**src/rtl/muldiv_ctrl.sv**
```systemverilog
// M-extension sequencer: multicycle multiplier, signed wrapper around a shared divider.
// Latency MUL_CYCLES+1 (mul), 1 (div corner), start+divider+2 (div); result held in DONE until resp_ready.
module muldiv_ctrl #(
    parameter int MUL_CYCLES = 2,
    parameter int XLEN       = 32
) (
    input  logic            clk,
    input  logic            rst,
    input  logic            req_valid,
    output logic            req_ready,
    input  logic [2:0]      req_op,
    input  logic [XLEN-1:0] req_rs1,
    input  logic [XLEN-1:0] req_rs2,
    output logic            resp_valid,
    input  logic            resp_ready,
    output logic [XLEN-1:0] resp_result,
    output logic            busy,
    input  logic            flush,
    output logic            div_start,
    output logic [XLEN-1:0] div_x,
    output logic [XLEN-1:0] div_y,
    input  logic            div_busy,
    input  logic            div_valid,
    input  logic [XLEN-1:0] div_q,
    input  logic [XLEN-1:0] div_r
);

    typedef enum logic [2:0] {
        S_IDLE,
        S_MUL_WAIT,
        S_DIV_START,
        S_DIV_WAIT,
        S_DONE,
        S_DRAIN
    } state_t;

    localparam logic [3:0]      MUL_CNT  = 4'(MUL_CYCLES);
    localparam logic [XLEN-1:0] INT_MIN  = {1'b1, {(XLEN-1){1'b0}}};
    localparam logic [XLEN-1:0] ALL_ONES = '1;

    state_t          state, state_nxt;
    logic [3:0]      cnt;
    logic [1:0]      op_q;
    logic [XLEN-1:0] rs1_q, rs2_q;

    logic            accept;
    logic            req_is_div, req_signed, req_rem;
    logic            req_div0, req_ovf, req_special;
    logic [XLEN-1:0] special_res;
    logic [XLEN-1:0] mag1, mag2;

    logic            mul_a_sgn, mul_b_sgn;
    logic [2*XLEN-1:0] mul_a, mul_b, mul_prod;
    logic [XLEN-1:0] mul_res;

    logic            q_neg, r_neg;
    logic [XLEN-1:0] div_res;

    logic            res_load;
    logic [XLEN-1:0] res_nxt;

    // Request decode; corner-case results come straight from the request operands.
    always_comb begin
        accept      = (state == S_IDLE) && req_valid && !flush;
        req_is_div  = req_op[2];
        req_signed  = !req_op[0];
        req_rem     = req_op[1];
        req_div0    = (req_rs2 == '0);
        req_ovf     = req_signed && (req_rs1 == INT_MIN) && (req_rs2 == ALL_ONES);
        req_special = req_is_div && (req_div0 || req_ovf);
        if (req_div0)
            special_res = req_rem ? req_rs1 : ALL_ONES;
        else
            special_res = req_rem ? '0 : INT_MIN;
        mag1 = (req_signed && req_rs1[XLEN-1]) ? -req_rs1 : req_rs1;
        mag2 = (req_signed && req_rs2[XLEN-1]) ? -req_rs2 : req_rs2;
    end

    // Multiplier reads only latched operands so it can be timed as a multicycle path.
    always_comb begin
        mul_a_sgn = (op_q == 2'd1) || (op_q == 2'd2);
        mul_b_sgn = (op_q == 2'd1);
        mul_a     = {{XLEN{mul_a_sgn & rs1_q[XLEN-1]}}, rs1_q};
        mul_b     = {{XLEN{mul_b_sgn & rs2_q[XLEN-1]}}, rs2_q};
        mul_prod  = mul_a * mul_b;
        mul_res   = (op_q == 2'd0) ? mul_prod[XLEN-1:0] : mul_prod[2*XLEN-1:XLEN];
    end

    always_comb begin
        q_neg   = !op_q[0] && (rs1_q[XLEN-1] ^ rs2_q[XLEN-1]);
        r_neg   = !op_q[0] && rs1_q[XLEN-1];
        if (op_q[1])
            div_res = r_neg ? -div_r : div_r;
        else
            div_res = q_neg ? -div_q : div_q;
    end

    always_ff @(posedge clk) begin
        if (rst)
            state <= S_IDLE;
        else
            state <= state_nxt;
    end

    always_comb begin
        state_nxt  = state;
        res_load   = 1'b0;
        res_nxt    = '0;
        req_ready  = (state == S_IDLE);
        busy       = (state != S_IDLE);
        resp_valid = (state == S_DONE);
        // A flushed op never starts the divider, so no start can land on a busy unit.
        div_start  = (state == S_DIV_START) && !flush;
        case (state)
            S_IDLE: begin
                if (accept) begin
                    if (!req_is_div) begin
                        state_nxt = S_MUL_WAIT;
                    end else if (req_special) begin
                        state_nxt = S_DONE;
                        res_load  = 1'b1;
                        res_nxt   = special_res;
                    end else begin
                        state_nxt = S_DIV_START;
                    end
                end
            end
            S_MUL_WAIT: begin
                if (flush) begin
                    state_nxt = S_IDLE;
                end else if (cnt == 4'd1) begin
                    state_nxt = S_DONE;
                    res_load  = 1'b1;
                    res_nxt   = mul_res;
                end
            end
            S_DIV_START: begin
                state_nxt = flush ? S_IDLE : S_DIV_WAIT;
            end
            S_DIV_WAIT: begin
                if (flush) begin
                    state_nxt = S_DRAIN;
                end else if (div_valid) begin
                    state_nxt = S_DONE;
                    res_load  = 1'b1;
                    res_nxt   = div_res;
                end
            end
            S_DONE: begin
                if (flush || resp_ready)
                    state_nxt = S_IDLE;
            end
            S_DRAIN: begin
                if (!div_busy && !div_start)
                    state_nxt = S_IDLE;
            end
            default: state_nxt = S_IDLE;
        endcase
    end

    always_ff @(posedge clk) begin
        if (rst) begin
            cnt         <= '0;
            op_q        <= '0;
            rs1_q       <= '0;
            rs2_q       <= '0;
            div_x       <= '0;
            div_y       <= '0;
            resp_result <= '0;
        end else begin
            if (accept) begin
                op_q  <= req_op[1:0];
                rs1_q <= req_rs1;
                rs2_q <= req_rs2;
                cnt   <= MUL_CNT;
            end else if (state == S_MUL_WAIT && cnt != '0) begin
                cnt <= cnt - 4'd1;
            end
            // Magnitudes stay put for the whole divide.
            if (accept && req_is_div && !req_special) begin
                div_x <= mag1;
                div_y <= mag2;
            end
            if (res_load)
                resp_result <= res_nxt;
        end
    end

endmodule

```
**config.mk**
```make
export PLATFORM = ihp-sg13g2
export DESIGN_NAME = muldiv_ctrl
export DESIGN_NICKNAME = d
export VERILOG_FILES = /design/src/rtl/muldiv_ctrl.sv
export SDC_FILE = /design/constraint.sdc
export NUM_CORES = 2
export LEC_CHECK = 0
export BUFFER_PORTS_ARGS = -buffer_cell sg13g2_buf_2
export CAP_MARGIN = 20
export CORE_ASPECT_RATIO = 1.2
export CORE_MARGIN = 20
export CORE_UTILIZATION = 60
export DETAILED_ROUTE_END_ITERATION = 7
export GPL_ROUTABILITY_DRIVEN = 0
export PLACE_DENSITY = 0.78
export SYNTH_ARGS = -nofsm -noshare
export SYNTH_HDL_FRONTEND = slang
export SYNTH_SLANG_ARGS = --single-unit
```
**constraint.sdc**
```tcl
create_clock -name clk -period 6.7 [get_ports clk]
set_input_delay 1.005 -clock clk [delete_from_list [all_inputs] [get_ports clk]]
set_output_delay 1.005 -clock clk [all_outputs]
set_load 0.02 [all_outputs]
```
**ihp-sg13g2_excerpts/config.mk**
```make
# Excerpt of ihp-sg13g2/config.mk
# A value set with ?= is a default, which the design's own settings replace.
export DONT_USE_CELLS += \
sg13g2_lgcp_1 \
sg13g2_sighold \
sg13g2_slgcp_1 \
sg13g2_dfrbp_2
export MIN_ROUTING_LAYER    ?= Metal2
export MAX_ROUTING_LAYER    ?= Metal5
```
**ihp-sg13g2_excerpts/tech.lef**
```lef
# Excerpt of ihp-sg13g2/lef/sg13g2_tech.lef
LAYER Metal2
  TYPE ROUTING ;
  DIRECTION VERTICAL ;
  PITCH 0.48 ;
  WIDTH 0.20 ;
END Metal2
LAYER Metal3
  TYPE ROUTING ;
  DIRECTION HORIZONTAL ;
  PITCH 0.42 ;
  WIDTH 0.20 ;
END Metal3
LAYER Metal4
  TYPE ROUTING ;
  DIRECTION VERTICAL ;
  PITCH 0.48 ;
  WIDTH 0.20 ;
END Metal4
LAYER Metal5
  TYPE ROUTING ;
  DIRECTION HORIZONTAL ;
  PITCH 0.42 ;
  WIDTH 0.20 ;
END Metal5
# Excerpt of ihp-sg13g2/lef/sg13g2_stdcell.lef
SITE CoreSite
  CLASS CORE ;
  SIZE 0.48 BY 3.78 ;
END CoreSite
```
**ihp-sg13g2_excerpts/setRC.tcl**
```tcl
# Excerpt of ihp-sg13g2/setRC.tcl
# kohm/um and pF/um, for estimates until the routed wires are extracted.
set_layer_rc -layer Metal2 -resistance 2.53519E-03 -capacitance 1.69121E-04
set_layer_rc -layer Metal3 -resistance 1.54329E-03 -capacitance 1.82832E-04
set_layer_rc -layer Metal4 -resistance 6.31424E-04 -capacitance 1.66454E-04
set_layer_rc -layer Metal5 -resistance 6.84051E-04 -capacitance 8.57431E-05
set_wire_rc -signal -resistance 2.07259E-03 -capacitance 1.73072E-04
set_wire_rc -clock -resistance 2.48603E-03 -capacitance 1.44812E-04
```
**ihp-sg13g2_excerpts/cells.lib**
```liberty
/* An excerpt, not the whole library; the values are those that the flow read. It holds, for a
   selection of cell families, the type with the most instances after synthesis. Some cells of the
   worst setup path after layout are included. Some of that path's arcs have their delay table, in
   full. The other tables are samples, cut to their first index points. Other cells, attributes and
   tables are omitted. */
/* ihp-sg13g2/lib/sg13g2_stdcell_typ_1p20V_25C.lib */
library (sg13g2_stdcell_typ_1p20V_25C) {
  delay_model : table_lookup;
  capacitive_load_unit (1,pf);
  leakage_power_unit : "1pW";
  time_unit : "1ns";
  voltage_unit : "1V";
  nom_temperature : 25;
  nom_voltage : 1.2;
  operating_conditions (sg13g2_stdcell_typ_1p20V_25C) {
    process : 1;
    temperature : 25;
    voltage : 1.2;
  }
  power_lut_template (POWER_7x7ds1) {
    variable_1 : input_transition_time;
    variable_2 : total_output_net_capacitance;
  }
  lu_table_template (TIMING_DELAY_7x7ds1) {
    variable_1 : input_net_transition;
    variable_2 : total_output_net_capacitance;
  }
  cell (sg13g2_buf_1) {
    area : 7.2576;
    cell_leakage_power : 110.317;
    pin (X) {
      direction : "output";
      function : "A";
    }
    pin (A) {
      direction : "input";
      capacitance : 0.00226339;
    }
  }
  cell (sg13g2_buf_2) {
    area : 9.072;
    pin (X) {
      direction : "output";
      function : "A";
      timing () {
        related_pin : "A";
        timing_sense : positive_unate;
        timing_type : combinational;
        cell_rise (TIMING_DELAY_7x7ds1) {
          index_1 ("0.0186, 0.0966, 0.174, 0.3294, 0.6408, 1.263, 2.5074");
          index_2 ("0.001, 0.0468, 0.078, 0.1296, 0.216, 0.36, 0.6");
          values ( \
            "0.0560683, 0.126202, 0.169967, 0.241918, 0.362315, 0.562233, 0.895548", \
            "0.0935084, 0.164723, 0.20844, 0.280341, 0.400506, 0.601202, 0.934418", \
            "0.117733, 0.190429, 0.234213, 0.306203, 0.42641, 0.626761, 0.960431", \
            "0.152792, 0.229717, 0.272788, 0.344359, 0.46425, 0.664215, 0.997503", \
            "0.200937, 0.287749, 0.330368, 0.401223, 0.520785, 0.719891, 1.05289", \
            "0.26609, 0.368462, 0.411913, 0.48229, 0.601108, 0.800279, 1.13212", \
            "0.354724, 0.48041, 0.528316, 0.600564, 0.719995, 0.917843, 1.24889" \
          );
        }
      }
    }
    pin (A) {
      direction : "input";
      capacitance : 0.00261926;
    }
  }
  cell (sg13g2_dfrbpq_1) {
    area : 48.9888;
    pin (Q) {
      direction : "output";
      function : "IQ";
      timing () {
        related_pin : "CLK";
        timing_sense : non_unate;
        timing_type : rising_edge;
        cell_rise (TIMING_DELAY_7x7ds1) {
          index_1 ("0.0186, 0.0966, 0.174, 0.3294, 0.6408, 1.263, 2.5074");
          index_2 ("0.001, 0.0234, 0.039, 0.0648, 0.108, 0.18, 0.3");
          values ( \
            "0.156312, 0.221556, 0.264872, 0.336742, 0.456284, 0.655461, 0.98727", \
            "0.193883, 0.259702, 0.303134, 0.374646, 0.494267, 0.693571, 1.02603", \
            "0.219552, 0.28525, 0.328671, 0.400172, 0.519756, 0.718981, 1.05283", \
            "0.258003, 0.323679, 0.367198, 0.438686, 0.558207, 0.75734, 1.0894", \
            "0.313349, 0.378983, 0.422406, 0.494019, 0.613563, 0.812697, 1.14462", \
            "0.389671, 0.455303, 0.498808, 0.570266, 0.689911, 0.889149, 1.22102", \
            "0.492522, 0.55849, 0.601935, 0.673454, 0.793027, 0.992345, 1.32417" \
          );
        }
      }
    }
    pin (CLK) {
      direction : "input";
      capacitance : 0.00276968;
    }
    pin (D) {
      direction : "input";
      capacitance : 0.00141962;
    }
    pin (RESET_B) {
      direction : "input";
      capacitance : 0.00508666;
    }
    ff (IQ,IQN) {
      clear : "RESET_B'";
      clocked_on : "CLK";
      next_state : "D";
    }
  }
  cell (sg13g2_nand2_1) {
    area : 7.2576;
    cell_leakage_power : 81.2456;
    pin (Y) {
      direction : "output";
      function : "!(A*B)";
      internal_power () {
        related_pin : "B";
        rise_power (POWER_7x7ds1) {
          index_1 ("0.0186, 0.0966");
          index_2 ("0.001, 0.0234, 0.039");
          values ( \
            "0.00191815, 0.00206323, 0.00203896", \
            "0.00176814, 0.00192937, 0.00193448" \
          );
        }
      }
    }
    pin (A) {
      direction : "input";
      capacitance : 0.00288593;
    }
    pin (B) {
      direction : "input";
      capacitance : 0.00297812;
    }
  }
  cell (sg13g2_o21ai_1) {
    area : 9.072;
    cell_leakage_power : 126.64;
    pin (Y) {
      direction : "output";
      function : "!((A1+A2)*B1)";
    }
    pin (A1) {
      direction : "input";
      capacitance : 0.00337155;
    }
    pin (A2) {
      direction : "input";
      capacitance : 0.0033406;
    }
    pin (B1) {
      direction : "input";
      capacitance : 0.00320963;
    }
  }
  cell (sg13g2_xnor2_1) {
    area : 14.5152;
    cell_leakage_power : 194.767;
    pin (Y) {
      direction : "output";
      function : "!(A^B)";
      internal_power () {
        related_pin : "B";
        rise_power (POWER_7x7ds1) {
          index_1 ("0.0186, 0.0966");
          index_2 ("0.001, 0.0234, 0.039");
          values ( \
            "0.00795466, 0.0079216, 0.00774113", \
            "0.00761747, 0.00777512, 0.00773681" \
          );
        }
      }
    }
    pin (A) {
      direction : "input";
      capacitance : 0.00562179;
    }
    pin (B) {
      direction : "input";
      capacitance : 0.00508831;
    }
  }
  cell (sg13g2_xor2_1) {
    area : 14.5152;
    pin (X) {
      direction : "output";
      function : "(A^B)";
      timing () {
        related_pin : "A";
        timing_sense : non_unate;
        timing_type : combinational;
        cell_rise (TIMING_DELAY_7x7ds1) {
          index_1 ("0.0186, 0.0966, 0.174, 0.3294, 0.6408, 1.263, 2.5074");
          index_2 ("0.001, 0.0234, 0.039, 0.0648, 0.108, 0.18, 0.3");
          values ( \
            "0.0587262, 0.190667, 0.281033, 0.430612, 0.680061, 1.09616, 1.78968", \
            "0.0873396, 0.223767, 0.314427, 0.463875, 0.714426, 1.13037, 1.82499", \
            "0.10485, 0.25163, 0.343049, 0.492722, 0.74283, 1.15994, 1.85282", \
            "0.127758, 0.300664, 0.397706, 0.550393, 0.801358, 1.21805, 1.91175", \
            "0.154445, 0.379118, 0.491523, 0.658243, 0.918036, 1.33772, 2.03193", \
            "0.183137, 0.490165, 0.631198, 0.829968, 1.12138, 1.56462, 2.26822", \
            "0.221332, 0.636975, 0.82863, 1.08519, 1.44022, 1.95075, 2.71033" \
          );
        }
      }
    }
    pin (A) {
      direction : "input";
      capacitance : 0.00574527;
    }
    pin (B) {
      direction : "input";
      capacitance : 0.00513561;
    }
  }
}
```
# [Word-level counts from Yosys, hierarchy flattened]
# Index checks and enable logic that the tools add are counted.
[op_classes] n_eq_ne=15 n_mux=38 addsub=5 n_mul=1 bitwise_logic=3 reduce_logical=31
[ops] cell="$mux W32" count=16
[ops] cell="$neg A32 Y32" count=4
[ops] cell="$pmux W32 S3" count=1
[ops] cell="$eq A32 B32 Y1 const B" count=2
[ops] cell="$mul A33 B33 Y64" count=1
[ops] cell="$logic_not A32 Y1" count=1
[ops] cell="$mux W3" count=9
[ops] cell="$pmux W3 S6" count=1
[ops] cell="$logic_and A1 B1 Y1" count=14
[ops] cell="$mux W1" count=7
[ops] cell="$eq A3 B2 Y1 const B" count=2
[ops] cell="$eq A3 B3 Y1 const B" count=2
[ops] cell="$logic_not A1 Y1" count=6
[ops] cell="$mux W2" count=3
[ops] cell="$ne A3 B3 Y1 const B" count=2
[ops] cell="$reduce_and A5 Y1" count=1
[ops] cell="$eq A4 B1 Y1 const B" count=1
[ops] cell="$ne A2 B1 Y1 const B" count=2
[ops] cell="$reduce_bool A4 Y1" count=1
[ops] cell="$sub A4 B1 Y4 const B" count=1
[ops] cell="$eq A3 B1 Y1 const B" count=1
[ops] cell="$logic_not A3 Y1" count=1
[ops] cell="$logic_or A1 B1 Y1" count=3
[ops] cell="$pmux W1 S3" count=1
[ops] cell="9 further kinds" count=10
[totals] inputBits=138 regBits=169 out_inout_bits=100 elab_cells=102

# [Longest topological paths before layout]
[depth] ltp_word=9 ltp_mapped=49

# [Worst setup path before layout]
# No wires, ideal clock.
[synth_path] kind="register to register" start="register rs2_q[1]" end="register resp_result[31]" period_less_slack_ps=4978 path_stages_with_launch=44 path_slack_ps=1722 arrival_ps=4854 t_required_ps=6576 cell_sequence="dfrbpq_1 buf_16 buf_16 buf_8 xor2_1 xor2_1 nand4_1 buf_2 o21ai_1 xnor2_1 buf_4 xnor2_1 xnor2_1 xor2_1 xnor2_1 xor2_1 xnor2_1 xnor2_1 [... 8 more ...] or2_1 a21o_1 and4_1 buf_4 o21ai_1 buf_4 a21o_2 buf_4 a21o_2 a21oi_2 o21ai_1 a21o_2 o21ai_1 o21ai_1 and4_1 o21ai_1 a21o_1 a21oi_2"
[synth_via] elab_chain_len=5
[synth_rtl] item="start: declaration" line="44" source="logic [XLEN-1:0] rs1_q, rs2_q;"
[synth_rtl] item="start signal: assignment" line="174" source="rs2_q <= req_rs2;"
[synth_rtl] item="$mul A33 B33 Y64" line="85" source="mul_prod = mul_a * mul_b;"
[synth_rtl] item="$mux W32" line="86" source="mul_res = (op_q == 2'd0) ? mul_prod[XLEN-1:0] : mul_prod[2*XLEN-1:XLEN];"
[synth_rtl] item="$mux W32" line="131" source="end else if (cnt == 4'd1) begin"
[synth_rtl] item="$mux W32" line="129" source="if (flush) begin"
[synth_rtl] item="$pmux W32 S3" line="114" source="case (state)"
[synth_rtl] item="end signal: assignment" line="185" source="resp_result <= res_nxt;"
[synth_rtl] item="end: declaration" line="16" source="output logic [XLEN-1:0] resp_result,"
# No other way between the ends.
# A chain may end at the register's enable or synchronous reset.

# [Final worst setup path]
[layout_path] start="register rs1_q[1]" end="register resp_result[20]"
[layout_via] elab_chain_len=5
[layout_rtl] item="start: declaration" line="44"
[layout_rtl] item="start signal: assignment" line="173" source="rs1_q <= req_rs1;"
[layout_rtl] item="$mul A33 B33 Y64" line="85"
[layout_rtl] item="$mux W32" line="86"
[layout_rtl] item="$mux W32" line="131"
[layout_rtl] item="$mux W32" line="129"
[layout_rtl] item="$pmux W32 S3" line="114"
# No other way between the ends.

# [Cells and area after synthesis, for the excerpt's cell types]
[synth_cells_by_type] lib_cell="nand2_1" count=1976 area_um2=14341.0
[synth_cells_by_type] lib_cell="xnor2_1" count=1775 area_um2=25764.5
[synth_cells_by_type] lib_cell="o21ai_1" count=1143 area_um2=10369.3
[synth_cells_by_type] lib_cell="buf_1" count=895 area_um2=6495.6
[synth_cells_by_type] lib_cell="xor2_1" count=574 area_um2=8331.7
[synth_cells_by_type] lib_cell="buf_2" count=200 area_um2=1814.4
[synth_cells_by_type] lib_cell="dfrbpq_1" count=169 area_um2=8279.1
[synth_cells_by_type] lib_cell="other types (32)" count=4873 area_um2=50943.1
[synth_cells_by_type] lib_cell="all cells" count=11605 area_um2=126338.6

# [Worst setup path after layout, arc by arc]
# Extracted parasitics: loads include the wires, and delays are computed at the effective capacitance, not at the whole load.
[layout_path_start] kind="register to register" launch_clock_arrival_ns=0.2878
[layout_arcs] lib_cell="dfrbpq_1" pins="CLK->Q" edge_in_out="rise->rise" wire_delay_in_ns=0.0000 in_slew_ns=0.0231 output_load_pF=0.0464 cell_delay_ns=0.2873
[layout_arcs] lib_cell="buf_2" pins="A->X" edge_in_out="rise->rise" wire_delay_in_ns=0.0007 in_slew_ns=0.1930 output_load_pF=0.0494 cell_delay_ns=0.1982
[layout_arcs] lib_cell="buf_1" pins="A->X" edge_in_out="rise->rise" wire_delay_in_ns=0.0015 in_slew_ns=0.1086 output_load_pF=0.0379 cell_delay_ns=0.1928
[layout_arcs] lib_cell="buf_1" pins="A->X" edge_in_out="rise->rise" wire_delay_in_ns=0.0005 in_slew_ns=0.1599 output_load_pF=0.0387 cell_delay_ns=0.2091
[layout_arcs] lib_cell="nand2_1" pins="B->Y" edge_in_out="rise->fall" wire_delay_in_ns=0.0002 in_slew_ns=0.1633 output_load_pF=0.0143 cell_delay_ns=0.1431
[layout_arcs] lib_cell="xor2_1" pins="A->X" edge_in_out="fall->rise" wire_delay_in_ns=0.0003 in_slew_ns=0.1228 output_load_pF=0.0119 cell_delay_ns=0.1612
[layout_arcs] lib_cell="nor2b_1" pins="B_N->Y" edge_in_out="rise->rise" wire_delay_in_ns=0.0001 in_slew_ns=0.1268 output_load_pF=0.0169 cell_delay_ns=0.2072
[layout_arcs] lib_cell="xnor2_1" pins="B->Y" edge_in_out="rise->rise" wire_delay_in_ns=0.0003 in_slew_ns=0.1663 output_load_pF=0.0132 cell_delay_ns=0.1758
[layout_arcs] lib_cell="xor2_1" pins="B->X" edge_in_out="rise->rise" wire_delay_in_ns=0.0001 in_slew_ns=0.1504 output_load_pF=0.0130 cell_delay_ns=0.1907
[layout_arcs] lib_cell="xnor2_1" pins="B->Y" edge_in_out="rise->rise" wire_delay_in_ns=0.0002 in_slew_ns=0.1568 output_load_pF=0.0246 cell_delay_ns=0.2498
[layout_arcs] lib_cell="xnor2_1" pins="B->Y" edge_in_out="rise->fall" wire_delay_in_ns=0.0007 in_slew_ns=0.2325 output_load_pF=0.0172 cell_delay_ns=0.1868
[layout_arcs] lib_cell="o21ai_1" pins="A2->Y" edge_in_out="fall->rise" wire_delay_in_ns=0.0003 in_slew_ns=0.1674 output_load_pF=0.0150 cell_delay_ns=0.2173
[layout_arcs] lib_cell="[... 15 more ...]"
[layout_arcs] lib_cell="a21oi_2" pins="A1->Y" edge_in_out="rise->fall" wire_delay_in_ns=0.0004 in_slew_ns=0.1774 output_load_pF=0.0197 cell_delay_ns=0.1350
[layout_arcs] lib_cell="o21ai_1" pins="A1->Y" edge_in_out="fall->rise" wire_delay_in_ns=0.0006 in_slew_ns=0.0970 output_load_pF=0.0050 cell_delay_ns=0.1240
[layout_arcs] lib_cell="a22oi_1" pins="A1->Y" edge_in_out="rise->fall" wire_delay_in_ns=0.0000 in_slew_ns=0.0940 output_load_pF=0.0222 cell_delay_ns=0.1743
[layout_arcs] lib_cell="o21ai_1" pins="A1->Y" edge_in_out="fall->rise" wire_delay_in_ns=0.0007 in_slew_ns=0.1532 output_load_pF=0.0161 cell_delay_ns=0.2218
[layout_arcs] lib_cell="a221oi_1" pins="C1->Y" edge_in_out="rise->fall" wire_delay_in_ns=0.0004 in_slew_ns=0.1940 output_load_pF=0.0089 cell_delay_ns=0.1010
[layout_arcs] lib_cell="buf_1" pins="A->X" edge_in_out="fall->fall" wire_delay_in_ns=0.0000 in_slew_ns=0.1051 output_load_pF=0.0036 cell_delay_ns=0.0944
[layout_arcs] lib_cell="nor3_1" pins="B->Y" edge_in_out="fall->rise" wire_delay_in_ns=0.0000 in_slew_ns=0.0243 output_load_pF=0.0127 cell_delay_ns=0.1775
[layout_arcs] lib_cell="a21oi_1" pins="A1->Y" edge_in_out="rise->fall" wire_delay_in_ns=0.0001 in_slew_ns=0.1936 output_load_pF=0.0058 cell_delay_ns=0.1179
[layout_arcs] lib_cell="xnor2_1" pins="B->Y" edge_in_out="fall->fall" wire_delay_in_ns=0.0000 in_slew_ns=0.0806 output_load_pF=0.0220 cell_delay_ns=0.1844
[layout_arcs] lib_cell="o21ai_1" pins="A2->Y" edge_in_out="fall->rise" wire_delay_in_ns=0.0009 in_slew_ns=0.1552 output_load_pF=0.0054 cell_delay_ns=0.1378
[layout_arcs] lib_cell="nand2_1" pins="B->Y" edge_in_out="rise->fall" wire_delay_in_ns=0.0000 in_slew_ns=0.1060 output_load_pF=0.0039 cell_delay_ns=0.0754
[layout_arcs] lib_cell="a21oi_1" pins="A2->Y" edge_in_out="fall->rise" wire_delay_in_ns=0.0000 in_slew_ns=0.0613 output_load_pF=0.0070 cell_delay_ns=0.1066
[layout_path_end] arrival_ns=6.4614 t_required_ns=6.8609 path_slack_ns=0.3995

==> out/summary.md <==
* shortest period the worst path allows: 6.30 ns
* Buffers on Ports: 237
* type of the setup path with the least slack: flip-flop to flip-flop
* core area: 209000 µm²
* antenna violations before repair: 0
* Final Slew Violations: 0
* relative max-transition margin: 0.745
* global-route wire length before repair: 482000 µm
* cell with the biggest individual delay on the critical path: sg13g2_dfrbpq_1
* Inserted Clock Buffers: 49
* largest clock skew in the final design: 0.0201 ns
* vias in the first global route: 69903
* layout cell share with drive strength beyond 1: 0.0449
* maximum capacitance violations: 0
* detailed-routing iteration count for the pre-antenna-repair pass: 5
* horizontal die dimension: 459 µm
* transition time of the tightest slew-check pin: 0.639 ns
* area of placed instances: 121000 µm²
* Boundary Pins: 238
* drt first-iter violations: 7139
* layout overhead on the synthesized area: -1.92%
* remaining number of nets flagged by the antenna check after routing: 0
* final setup slack of the worst path: 0.399 ns
* total number of vias: 78834
* most frequent cell on the critical path: sg13g2_o21ai_1
* crit share post-route: 0.940
* maximum operating frequency: 159 MHz
* classification of the worst-slack hold path: flip-flop to flip-flop
* failing checks: max-fanout violations
* DP HPWL: 276000 µm
* TAP cells: 0
* average footprint of a synthesized cell: 10.9 µm²
* hold violation count in the final report: 0
* detailed-route vias per instance: 6.76
* source-to-sink clock delay at the later pin of the worst-skew pair: 0.31 ns
* pre-CTS setup slack: 0.194 ns
* warning count from the yosys run: 1
* overall routing resource usage: 0.160
* root cell of the clock tree: sg13g2_buf_16
* average wire length per cell after detail routing: 27.8 µm
* Finished Layout Cells: 11660
* maximum net fanout on the critical path: 8
* final setup vio count: 0
* vertical die dimension: 543 µm
* #FFs+latches synth: 169
* count of cell types in the netlist: 39
* number of buffers on the longest clock path: 3
* status: finished, violations left
* share of the yosys chip area belonging to registers: 0.0655
* total wirelength of the detailed-routed design: 324000 µm
* area of combinational cells with multiple inputs: 100000 µm²
* PD cells: 56.0 nW/µm²
* Worst EP required: 6.86 ns
* CTS H-tree lvls: 5
* Post-Layout Inst Area: 124000 µm²
* endpoint kind of the worst setup timing path: flip-flop
* cell count after synthesis: 11605
* post-layout utilization of the core: 0.593
* total area of sequential cells: 8300 µm²
* starting density of the core: 0.605
* number of fill cells: 12148
* maximum number of pins on one net before global-route repair: 17
* final layout net count: 11790
* placed cell count: 11490
* TritonCTS clock tree: built
* Worst VDD drop: 5440 µV
* maximum cell stage delay along the critical path: 0.29 ns
* TritonCTS sink count: 169
* DRC errors left: 0
* Die Outline Area: 249000 µm²
* overall overflow remaining after global route: 0
* clock slew at reported path FFs: 0.02 ns
* number of max-fanout violations in the final report: 1
* CP arrival: 6.46 ns
* Worst setup SP type: flip-flop
* total standard cell area after synthesis: 126000 µm²
* Std-Cell Rows: 132
* standby leakage power: 5820 nW
==> flip-flops by register name (all words and copies together) (netlist names) <==
register,cells
rs2_q,32
resp_result,32
rs1_q,32
cnt,4
div_y,32
state,3
div_x,32
op_q,2
==> cells in the mapped netlist (all sizes together) <==
cell type	count	area, µm²
or2	211	1910
nor4	33	403
nand2	1986	14400
and2	272	2470
xor2	574	8330
o21ai	1143	10400
nor2b	149	1350
nor3	219	2020
nand4	302	3290
nand3	207	1880
and3	80	1020
xnor2	1775	25800
or4	28	406
inv	216	1180
and4	30	435
nand3b	44	559
a22oi	332	3600
nor2	830	6050
a221oi	84	1220
a21o	260	3310
or3	71	902
tiehi	1	7.26
dfrbpq	169	8280
buf	1516	16800
mux2	55	998
nand2b	222	2010
a21oi	796	7300
==> cell usage in the layout (no fill, tap or decap), types with 302 or more instances in the layout <==
master	n
sg13g2_nand4_1	302
sg13g2_a22oi_1	332
sg13g2_buf_2	375
sg13g2_nand2_1	1975
sg13g2_o21ai_1	1143
sg13g2_xor2_1	574
sg13g2_xnor2_1	1775
sg13g2_buf_1	936
sg13g2_a21oi_1	776
sg13g2_nor2_1	823
==> worst max-delay path: cells and delay by family, from the launching register on <==
kind | cells | cell delay (ns)
xor gates and xnor gates | 8 | 1.57
buffers and inverters | 6 | 0.93
and+or+nand+nor | 6 | 0.89
muxes | 2 | 0.31
DFF | 1 | 0.29
AOI/OAI and AO/OA | 16 | 2.17
==> final cells by class <==
class | count | area share
timing repair buffer | 1344 | 0.0875
clock buffer | 49 | 0.0179
tie | 169 | 0.00990
antenna | 1 | 0.0000439
inverter | 216 | 0.00952
clock inverter | 9 | 0.000395
multi-input combinational | 9703 | 0.808
sequential | 169 | 0.0670
==> where the power goes <==
part	internal [mW]	switching (mW)
logic	1.28	2.51
registers	1.52	0.125
clock network	1.06	0.443
==> routing by layer <==
| layer | GRT usage | routed length [µm] | up-vias |
|---|---|---|---|
| Metal1 | - | - | 37986 |
| Metal2 | 0.387 | 145000 | 35407 |
| Metal3 | 0.240 | 133000 | 5303 |
| Metal4 | 0.0281 | 44000 | 138 |
| Metal5 | 0.00256 | 2020 | - |
==> kinds of logic after synthesis <==
family                    after synthesis  synth area share
AOI/OAI and AO/OA                    2615             0.204
and+or+nand+nor                      4684             0.310
buffers and inverters                1732             0.143
DFF                                   169            0.0655
xor gates and xnor gates             2349             0.270
muxes                                  55           0.00790
other                                   1         0.0000574
==> per-stage QoR <==
step	TNS, ns	hold WS, ns	total power [mW]
global placement	0	0.290	5.14
detailed placement	0	0.300	5.25
floorplan	0	0.269	4.54
finish	0	0.306	6.94
CTS	0	0.275	6.76
global route	-0.351	0.315	7.27
==> path summary, 6_finish.rpt <==
kind,slack (ns),startpoint,depth (start not counted),to
hold / removal,0.31,resp_result[15],2,resp_result[15]
hold reg to reg,0.31,resp_result[15],2,resp_result[15]
setup / recovery,0.40,rs1_q[1],38,resp_result[20]
setup reg to reg,0.40,rs1_q[1],38,resp_result[20]
==> timing repair <==
item / in CTS / in global routing
gates resized for setup: 0 / 40
setup buffers: 0 / 111
hold buffers: 0 / 0
endpoints found under the setup margin: 0 / 14
Power figures use the tool's default switching activity.
